`src/rtl/decode_stage_if.sv`:
```
// ----------------------------------------------------------------------------
// decode_stage_if
//
// Purpose:
//   ID/EX bundle between the decode stage (producer) and the execute stage
//   (consumer). Every signal is driven from the decode stage's ID/EX
//   pipeline register, so the consumer always sees registered values.
//
// Signals:
//   control_out     [4:0]  {1'b0, opcode}; 5'b00000 marks a bubble (NOP)
//   dest_index_out  [4:0]  {2'b00, rd}
//   reg1_data       [15:0] operand 1
//   reg2_data       [15:0] operand 2
//   npc_out         [15:0] PC+1 of the decoded instruction
//   immediate       [6:0]  instr[6:0]
//
// Modports:
//   master  decode side, drives the bundle
//   slave   execute side, receives the bundle
// ----------------------------------------------------------------------------
interface decode_stage_if;
    logic [4:0]  control_out;
    logic [4:0]  dest_index_out;
    logic [15:0] reg1_data;
    logic [15:0] reg2_data;
    logic [15:0] npc_out;
    logic [6:0]  immediate;

    modport master (
        output control_out,
        output dest_index_out,
        output reg1_data,
        output reg2_data,
        output npc_out,
        output immediate
    );

    modport slave (
        input control_out,
        input dest_index_out,
        input reg1_data,
        input reg2_data,
        input npc_out,
        input immediate
    );
endinterface

```
`src/rtl/decode_stage.sv`:
```
// ----------------------------------------------------------------------------
// decode_stage
//
// Purpose:
//   Instruction-decode stage of the 16-bit pipelined core. Splits the fetched
//   instruction into fields, reads operands from an 8x16 register file with
//   a writeback port and same-cycle write-to-read bypass, detects load-use
//   hazards (stall fetch for one cycle and insert a bubble) and squashes the
//   held instruction on a taken branch. All execute-facing outputs come from
//   the ID/EX pipeline register.
//
// Parameters:
//   REG_COUNT      number of architectural registers (8, 3-bit fields)
//
// Ports:
//   clk            clock, rising edge
//   rst_n          synchronous active-low reset
//   instr          instruction from fetch
//   instr_valid    instr/npc_in are valid this cycle
//   npc_in         PC+1 of instr
//   branch_taken   execute resolved a taken jump; squash this stage
//   wb_en          register file write enable
//   wb_index       register file write address
//   wb_data        register file write data
//   stall          combinational; fetch holds instr/npc_in while high
//   ex             ID/EX bundle (decode_stage_if.master)
// ----------------------------------------------------------------------------
module decode_stage #(
    parameter int REG_COUNT = 8
) (
    input  logic                  clk,
    input  logic                  rst_n,
    input  logic [15:0]           instr,
    input  logic                  instr_valid,
    input  logic [15:0]           npc_in,
    input  logic                  branch_taken,
    input  logic                  wb_en,
    input  logic [2:0]            wb_index,
    input  logic [15:0]           wb_data,
    output logic                  stall,
    decode_stage_if.master        ex
);

    // Opcode map of the ISA (instr[15:12]).
    typedef enum logic [3:0] {
        OP_NOP    = 4'h0,
        OP_SUB    = 4'h1,
        OP_ADD    = 4'h2,
        OP_ADDI   = 4'h3,
        OP_SHLLI  = 4'h4,
        OP_SHRLI  = 4'h5,
        OP_JUMP   = 4'h6,
        OP_JUMPL  = 4'h7,
        OP_JUMPG  = 4'h8,
        OP_JUMPE  = 4'h9,
        OP_JUMPNE = 4'hA,
        OP_CMP    = 4'hB,
        OP_LOAD   = 4'hC,
        OP_LOADI  = 4'hD,
        OP_STORE  = 4'hE,
        OP_MOV    = 4'hF
    } opcode_t;

    // ------------------------------------------------------------------
    // Instruction fields
    // ------------------------------------------------------------------
    opcode_t     op;
    logic [2:0]  rd;
    logic [2:0]  rs;
    logic [2:0]  rt;
    logic [6:0]  imm;

    assign op  = opcode_t'(instr[15:12]);
    assign rd  = instr[11:9];
    assign rs  = instr[8:6];
    assign rt  = instr[5:3];
    assign imm = instr[6:0];

    // ------------------------------------------------------------------
    // Architectural state
    // ------------------------------------------------------------------
    logic [15:0] regfile [REG_COUNT];

    // The ID/EX register keeps only the meaningful bits; the zero-padded
    // upper bits of control and destination are added on the way out.
    opcode_t     op_q;
    logic [2:0]  rd_q;
    logic [15:0] reg1_q;
    logic [15:0] reg2_q;
    logic [15:0] npc_q;
    logic [6:0]  imm_q;

    // ------------------------------------------------------------------
    // Operand selection: which register feeds each read port, and whether
    // the port is used at all. An unused port yields a zero operand, and
    // an unused port must never trigger a load-use stall.
    // ------------------------------------------------------------------
    logic        rd1_en;
    logic        rd2_en;
    logic [2:0]  rd1_idx;
    logic [2:0]  rd2_idx;

    always_comb begin
        rd1_en  = 1'b0;
        rd2_en  = 1'b0;
        rd1_idx = rs;
        rd2_idx = rt;
        case (op)
            OP_SUB, OP_ADD, OP_CMP: begin
                rd1_en = 1'b1;
                rd2_en = 1'b1;
            end
            OP_ADDI, OP_SHLLI, OP_SHRLI: begin
                // Immediate ops work in place on rd.
                rd1_en  = 1'b1;
                rd1_idx = rd;
            end
            OP_MOV, OP_LOAD: begin
                rd1_en = 1'b1;
            end
            OP_STORE: begin
                // Port 1 carries the address base, port 2 the store data.
                rd1_en  = 1'b1;
                rd2_en  = 1'b1;
                rd2_idx = rd;
            end
            default: begin
                rd1_en = 1'b0;
                rd2_en = 1'b0;
            end
        endcase
    end

    // ------------------------------------------------------------------
    // Register file read ports. A write landing at the coming edge is
    // forwarded so the decoded operand already reflects it.
    // ------------------------------------------------------------------
    logic [15:0] rd1_raw;
    logic [15:0] rd2_raw;
    logic [15:0] operand1;
    logic [15:0] operand2;

    always_comb begin
        rd1_raw = regfile[rd1_idx];
        rd2_raw = regfile[rd2_idx];
        if (wb_en && (wb_index == rd1_idx)) begin
            rd1_raw = wb_data;
        end
        if (wb_en && (wb_index == rd2_idx)) begin
            rd2_raw = wb_data;
        end
        operand1 = rd1_en ? rd1_raw : 16'h0000;
        operand2 = rd2_en ? rd2_raw : 16'h0000;
    end

    // ------------------------------------------------------------------
    // Load-use hazard: the LOAD sitting in ID/EX has not produced its
    // value yet, so an incoming instruction reading its destination must
    // wait one cycle. The bubble inserted here removes the LOAD from
    // ID/EX, so the retry next cycle never stalls again.
    // A taken branch squashes the instruction anyway, so it never stalls.
    // No term depends on the writeback port.
    // ------------------------------------------------------------------
    logic load_use;

    always_comb begin
        load_use = 1'b0;
        if (op_q == OP_LOAD) begin
            load_use = (rd1_en && (rd1_idx == rd_q)) ||
                       (rd2_en && (rd2_idx == rd_q));
        end
        stall = rst_n && !branch_taken && instr_valid && load_use;
    end

    // ------------------------------------------------------------------
    // ID/EX pipeline register. Priority: reset, then flush, then hazard
    // stall, then an empty fetch slot; all of them leave a bubble.
    // ------------------------------------------------------------------
    logic insert_bubble;

    assign insert_bubble = branch_taken || stall || !instr_valid;

    always_ff @(posedge clk) begin
        if (!rst_n) begin
            op_q   <= OP_NOP;
            rd_q   <= 3'd0;
            reg1_q <= 16'h0000;
            reg2_q <= 16'h0000;
            npc_q  <= 16'h0000;
            imm_q  <= 7'd0;
        end else if (insert_bubble) begin
            op_q   <= OP_NOP;
            rd_q   <= 3'd0;
            reg1_q <= 16'h0000;
            reg2_q <= 16'h0000;
            npc_q  <= 16'h0000;
            imm_q  <= 7'd0;
        end else begin
            op_q   <= op;
            rd_q   <= rd;
            reg1_q <= operand1;
            reg2_q <= operand2;
            npc_q  <= npc_in;
            imm_q  <= imm;
        end
    end

    // ------------------------------------------------------------------
    // Register file write port. Writes commit independently of stalls and
    // flushes; only reset overrides them. R0 is an ordinary register.
    // ------------------------------------------------------------------
    always_ff @(posedge clk) begin
        if (!rst_n) begin
            for (int i = 0; i < REG_COUNT; i++) begin
                regfile[i] <= 16'h0000;
            end
        end else if (wb_en) begin
            regfile[wb_index] <= wb_data;
        end
    end

    // ------------------------------------------------------------------
    // Execute-facing bundle
    // ------------------------------------------------------------------
    assign ex.control_out    = {1'b0, op_q};
    assign ex.dest_index_out = {2'b00, rd_q};
    assign ex.reg1_data      = reg1_q;
    assign ex.reg2_data      = reg2_q;
    assign ex.npc_out        = npc_q;
    assign ex.immediate      = imm_q;

endmodule

```
`src/flat_wrapper.sv`:
```
// flat-port wrapper written by rule: the top's interface ports become plain ports
module decode_stage_flat 
#(
    parameter int REG_COUNT = 8
)
  (clk, rst_n, instr, instr_valid, npc_in, branch_taken, wb_en, wb_index, wb_data, stall, ex_control_out, ex_dest_index_out, ex_reg1_data, ex_reg2_data, ex_npc_out, ex_immediate);
  decode_stage_if ex_i ();
  input  logic clk;
  input  logic rst_n;
  input  logic [15:0] instr;
  input  logic instr_valid;
  input  logic [15:0] npc_in;
  input  logic branch_taken;
  input  logic wb_en;
  input  logic [2:0] wb_index;
  input  logic [15:0] wb_data;
  output logic stall;
  output wire logic [$bits(ex_i.control_out)-1:0] ex_control_out;
  output wire logic [$bits(ex_i.dest_index_out)-1:0] ex_dest_index_out;
  output wire logic [$bits(ex_i.reg1_data)-1:0] ex_reg1_data;
  output wire logic [$bits(ex_i.reg2_data)-1:0] ex_reg2_data;
  output wire logic [$bits(ex_i.npc_out)-1:0] ex_npc_out;
  output wire logic [$bits(ex_i.immediate)-1:0] ex_immediate;
  assign ex_control_out = ex_i.control_out;
  assign ex_dest_index_out = ex_i.dest_index_out;
  assign ex_reg1_data = ex_i.reg1_data;
  assign ex_reg2_data = ex_i.reg2_data;
  assign ex_npc_out = ex_i.npc_out;
  assign ex_immediate = ex_i.immediate;
  decode_stage #(.REG_COUNT(REG_COUNT)) u_core (.clk(clk), .rst_n(rst_n), .instr(instr), .instr_valid(instr_valid), .npc_in(npc_in), .branch_taken(branch_taken), .wb_en(wb_en), .wb_index(wb_index), .wb_data(wb_data), .stall(stall), .ex(ex_i));
endmodule
```
`config.mk`:
```
export PLATFORM = ihp-sg13g2
export DESIGN_NAME = decode_stage_flat
export DESIGN_NICKNAME = d
export VERILOG_FILES = /design/src/rtl/decode_stage_if.sv /design/src/rtl/decode_stage.sv /design/src/flat_wrapper.sv
export SDC_FILE = /design/constraint.sdc
export NUM_CORES = 1
export LEC_CHECK = 0
export ABC_AREA = 1
export BUFFER_PORTS_ARGS = -buffer_cell sg13g2_buf_2
export CAP_MARGIN = 15
export CORE_MARGIN = 22
export CORE_UTILIZATION = 29
export CTS_CLUSTER_DIAMETER = 60
export DETAILED_ROUTE_END_ITERATION = 7
export SLEW_MARGIN = 20
export SYNTH_ARGS = -nofsm -noshare
export SYNTH_HDL_FRONTEND = slang
export SYNTH_SLANG_ARGS = --single-unit
```
`constraint.sdc`:
```
create_clock -name clk -period 1.4 [get_ports clk]
set_input_delay 0.28 -clock clk [delete_from_list [all_inputs] [get_ports clk]]
set_output_delay 0.28 -clock clk [all_outputs]
set_load 0.01 [all_outputs]
```
# Word-level counts from Yosys, hierarchy flattened
# Memory sizes are Yosys's and may differ from the RTL's. A register that Yosys moved wholly into a read port is not among the register bits.
# Cells that the tools add are included.
dict set report totals {
  regBits 30
  mem_bits_rw 128
  inputBits 56
  word_cells 49
  mem_count 1
}
# memory words word_bits rd rd_ports_with_merged_regs write_ports line_no
set memory_table {}
lappend memory_table {u_core.regfile 8 16 2 2 8 decode_stage.sv:82} ;# logic [15:0] regfile [REG_COUNT];
dict set report op_classes {
  eq_ne 12
  n_mux 12
  n_bitwise 3
  reduce_logical 17
}
# op n
set ops {}
lappend ops {{== test 4 bit, second input constant} 5}
lappend ops {{two-way mux 16 bit} 1}
lappend ops {{OR reduction 16 bit} 1}
lappend ops {{two-way mux 3 bit} 3}
lappend ops {{OR reduction 3 bit} 3}
lappend ops {{OR reduction 9 bit} 1}
lappend ops {{== test 4 x 2 -> 1 bit, second input constant} 2}
lappend ops {{== test 4 x 3 -> 1 bit, second input constant} 2}
lappend ops {{two-way mux 1 bit} 8}
lappend ops {{== test 3 bit} 2}
lappend ops {{logical AND 1 bit} 5}
lappend ops {{== test 4 x 1 -> 1 bit, second input constant} 1}
lappend ops {{OR reduction 4 bit} 1}
lappend ops {{logical OR 1 bit} 3}
lappend ops {{inverter 1 bit} 3}
lappend ops {{logical NOT 1 bit} 2}
lappend ops {{OR reduction 2 bit} 1}

# Longest topological paths before layout
dict set report depth {
  word_depth 11
  ltp_mapped 16
  mapped_depth_nobuf 13
}

# Least setup slack after synthesis
# No wires, ideal clock.
dict set report synth_path {
  path_kind {in2reg}
  from {input port instr[14]}
  to {register u_core.reg1_q[3] (netlist: u_core.ex.reg1_data[3]) (read register of u_core.regfile)}
  setup_ns 0.118
  arrival_ns 1.297
  slack_ns -0.015
  stages 14
  path_buffers 4
  path_cell_list {a21oi_2 nand3_1 buf_1 nand2_2 buf_8 nand2b_2 nor2b_2 nand2_2 nand2_2 nand2_2 nand3_1 buf_8 buf_16 nor2_2}
}
dict set report synth_between {
  elab_chain_cells 11
}
# element line_no
set synth_rtl {}
lappend synth_rtl {{start: declaration} flat_wrapper.sv:10} ;# input logic [15:0] instr;
lappend synth_rtl {{== test 4 x 2 -> 1 bit or == test 4 x 3 -> 1 bit (tied branches)} decode_stage.sv:108} ;# case (op)
lappend synth_rtl {{OR reduction 3 bit} n/a}
lappend synth_rtl {{two-way mux 3 bit} decode_stage.sv:108}
lappend synth_rtl {{== test 3 bit} decode_stage.sv:169} ;# load_use = (rd1_en && (rd1_idx == rd_q)) ||
lappend synth_rtl {{logical AND 1 bit} decode_stage.sv:169}
lappend synth_rtl {{logical OR 1 bit} decode_stage.sv:169}
lappend synth_rtl {{two-way mux 1 bit} decode_stage.sv:168} ;# if (op_q == OP_LOAD) begin
lappend synth_rtl {{logical AND 1 bit} decode_stage.sv:172} ;# stall = rst_n && !branch_taken && instr_valid && load_use;
lappend synth_rtl {{logical OR 1 bit (2 in series)} decode_stage.sv:181} ;# assign insert_bubble = branch_taken || stall || !instr_valid;
lappend synth_rtl {{OR reduction 3 bit (no line)} n/a}
lappend synth_rtl {{end: declaration} decode_stage.sv:88} ;# logic [15:0] reg1_q;
# Several ways; a longest one is shown, not always the timed one.
# A chain may end at the register's enable or synchronous reset.

# Worst setup path in the final report
dict set report layout_path {
  from {input port instr[14]}
  to {output port stall}
}
dict set report layout_between {
  elab_chain_cells 8
}
# element line_no
set layout_rtl {}
lappend layout_rtl {{== test 4 x 2 -> 1 bit or == test 4 x 3 -> 1 bit (tied branches)} decode_stage.sv:108}
lappend layout_rtl {{OR reduction 3 bit} n/a}
lappend layout_rtl {{two-way mux 3 bit} decode_stage.sv:108}
lappend layout_rtl {{== test 3 bit} decode_stage.sv:169}
lappend layout_rtl {{logical AND 1 bit} decode_stage.sv:169}
lappend layout_rtl {{logical OR 1 bit (*)} decode_stage.sv:169}
lappend layout_rtl {{two-way mux 1 bit (*)} decode_stage.sv:168}
lappend layout_rtl {{logical AND 1 bit (*)} decode_stage.sv:172}
lappend layout_rtl {{end: declaration} flat_wrapper.sv:17} ;# output logic stall;
# Mark *: on every way between the ends. The rest lies on a longest branch, timed or not.

==> flow_summary_export.csv <==
group,metric,value,unit
run_status,outcome,"finished, violations left",
run_status,failed_checks,"fanout limit, setup timing",
placed_design,dpl_cell_area,23400,µm²
die,core,64900,µm²
final_layout,num_antenna_cells,0,
worst_setup_path,slowest_stage,"a21oi_2",
die,initial_core_util,29.4,%
route,first_iter_violations,565,
timing,timing.hold.ws,0.0543,ns
worst_setup_path,crit_path_cell_trace,"buf_16 > a21oi_2 > buf_2 > nand3_1 > nand3_1 > nand2_1 > nor2b_2 > nand2_2 > nand2_2 > nand2_2 > inv_2 > buf_8",
placed_design,gp_congestion,0.499,
grt,grt_pass1_vias,10400,
timing,clock_skew,0.00536,ns
worst_setup_path,r2r_start,"u_core.rd_q[2]$_SDFF_PP0_",
die,dieHeight,301,µm
clock_network,htree_levels,5,
job,maxCapViolCount,0,
logic_synthesis,syn_inst,1339,
route,ant_nets,0,
route,drt_wl_total,51600,µm
clock_network,cts_buffers,49,
die,rows,67,
timing,fin_crit_sh,102,%
final_layout,design_area,25300,µm²
final_layout,nets,1925,
logic_synthesis,yosysSeqAreaShare,48.8,%
timing,slew_viol_final,0,
die,die_w,301,µm
timing,worstMarginPinSlew,0.274,ns
grt,antenna_found_initial,0,
timing,final_hold_viol_count,0,
power_and_ir_drop,leakage,2620,nW
worst_setup_path,crit_type,"input pin to output port",
die,die-area,90300,µm²
placed_design,dp_hpwl,40800,µm
logic_synthesis,yosys_most_used_dff,"dfrbpq_1",
grt,grt_pass1_wl,76300,µm
logic_synthesis,ys_ff_latch,190,
worst_setup_path,crit_start,"instr[14]",
logic_synthesis,syn_area,19100,µm²
timing,drv_fanout,1,
logic_synthesis,yosysUniqueCellTypes,29,
worst_setup_path,arrival,1.15,ns
clock_network,cts_tree,"built",
clock_network,cts_sinks,190,
clock_network,clk_pin_slew_worst_paths,0.03,ns
placed_design,post-place-ws,-0.278,ns
timing,layout_setup_ws,-0.0303,ns
route,route.detailed.drc,0,
timing,fmax,0.699,GHz
logic_synthesis,syn_area_per_cell,14.3,µm²
die,io_pins,122,
clock_network,cts_root_buffer,"buf_8",
clock_network,clk_path_buf_depth,3,
worst_hold_path,hold_class,"input pin to flop",
worst_setup_path,critPathMaxStageDelay,0.12,ns
worst_setup_path,start_kind,"input pin",
worst_setup_path,path_buf_inv,4,
worst_setup_path,path_common_cell,"nand2_2",
timing,period_minus_slack,1.43,ns
route,viasPerCell,5.58,
grt,grt_max_degree,17,
final_layout,fillCellCount,4163,
worst_setup_path,critical_path.top_delay_family,"simple AND/OR/NAND/NOR gates",
die,nWellTaps,0,
clock_network,cts.hold.buffers_added,0,
route,vias,10400,
worst_hold_path,min_from,"npc_in[13]",
placed_design,io_buffers,118,
power_and_ir_drop,p_per_area,564,nW/µm²
worst_setup_path,end_kind,"output port",
power_and_ir_drop,ir_worst_vdd,13900,µV
route,wl_per_cell,27.6,µm
timing,relSlewSlack,89.1,%
final_layout,areaGrowthSynthToFinish,32.4,%
logic_synthesis,yosysWarnings,1,
grt,grtUsageTotal,7.46,%
timing,setup_viol,1,
clock_network,clk_latency,0.38,ns
route,dr.pass1.iters,5,
worst_setup_path,required,1.12,ns
grt,grt.overflow.total,0,
timing,rsz0062_at_grt,"true",
worst_setup_path,crit_fanout,4,
final_layout,drive_above_1_share,19.6,%
final timing paths:
check	endpoint	slack, ns	cells after the start
worst min register to register	u_core.regfile[2][15]$_SDFFCE_PN0P_	0.29	2
worst max register to register	u_core.ex.reg2_data[11]$_SDFF_PP0_	0.21	12
worst min-delay path	u_core.ex.npc_out[13]$_SDFF_PP0_	0.05	2
worst max-delay path	stall	-0.03	12
Yosys cell counts (2+ instances only):
master	count	area share, %
dfrbpq_1	190	49
nor3_1	2	0.095
buf_2	28	1.3
nand2_2	15	0.86
nand2_1	386	15
nand3_1	243	12
inv_1	73	2.1
xnor2_1	4	0.30
buf_1	34	1.3
nor2b_1	33	1.6
a21oi_1	11	0.52
nor2_2	11	0.63
buf_4	15	1.1
o21ai_1	132	6.3
buf_8	10	1.2
buf_16	2	0.48
nor2b_2	11	0.73
nor2_1	33	1.3
nand2b_1	96	4.6
registers in the layout, indices dropped and copies added (netlist names):
| signal | flops |
|---|---|
| u_core.ex.reg1_data | 16 |
| u_core.rd_q | 3 |
| u_core.op_q | 4 |
| u_core.regfile | 128 |
| u_core.ex.npc_out | 16 |
| u_core.ex.reg2_data | 16 |
| u_core.ex.immediate | 7 |
metal layers:
metal,global-route usage (%),up-vias,wire (µm)
Metal1,-,5342,-
Metal2,18.4,4749,26600
Metal3,11.8,337,22600
Metal4,0.301,7,2320
Metal5,0,-,87
worst register-to-register path, stage by stage, from the launching register on:
cell and delay [ns]:
dfrbpq_1 0.22, inv_1 0.05, nand3_1 0.08, nand2_1 0.06
nor2b_2 0.04, nand2_2 0.03, nand2_2 0.05, nand2_2 0.04
buf_1 0.10, nand3_1 0.11, buf_4 0.12, buf_8 0.09
nor2b_2 0.07
cell type report:
class	count	area (µm²)	area share, %
Multi-Input combinational cell	982	8340	33.0
Clock inverter	2	10.9	0.0431
Clock buffer	49	1500	5.95
Sequential cell	190	9310	36.8
Timing Repair Buffer	377	4250	16.8
Tie cell	193	1400	5.54
Inverter	76	445	1.76
cells by family after synthesis:
family                 after synthesis  share of synthesized area, %
XOR/XNOR                             4                         0.304
AND/OR/NAND/NOR                    833                          36.2
other                                2                        0.0761
flip-flops                         190                          48.8
buffers and inverters              165                          7.75
AO/OA/AOI/OAI                      145                          6.93
per-stage QoR:
stage / util, % / cells / power, mW / TNS (ns)
2_1_floorplan: - / 1530 / 8.43 / 0
3_3_place_gp: 36.0 / 1793 / 9.07 / -12.45
3_5_place_dp: 36.0 / 1793 / 9.08 / -13.78
4_1_cts: 38.9 / 1873 / 14.2 / -0.00902
5_1_grt: 38.9 / 1869 / 14.6 / -0.122
6_report: 38.9 / 1869 / 14.2 / -0.0303
cell usage in the layout, fill, tap and decap left out, types with 20 or more instances in the layout:
cell / n
buf_1: 122
buf_16: 20
buf_2: 169
buf_4: 31
buf_8: 84
dfrbpq_1: 190
inv_1: 73
nand2_1: 372
nand2_2: 29
nand2b_1: 96
nand3_1: 243
nor2_1: 32
nor2b_1: 32
o21ai_1: 132
tiehi: 190
where the power goes:
group | internal (mW) | total, mW | switching (mW)
clock network | 3.40 | 5.14 | 1.74
registers | 7.50 | 7.54 | 0.0464
logic | 0.683 | 1.56 | 0.877
what timing repair did:
item                                    4_1_cts  5_1_grt
cloned                                        0        0
setup buffers                                29        6
resized for setup                            22        8
endpoints found under the setup margin        1       63
pin swaps                                    16        7
Power figures use the tool's default switching activity.
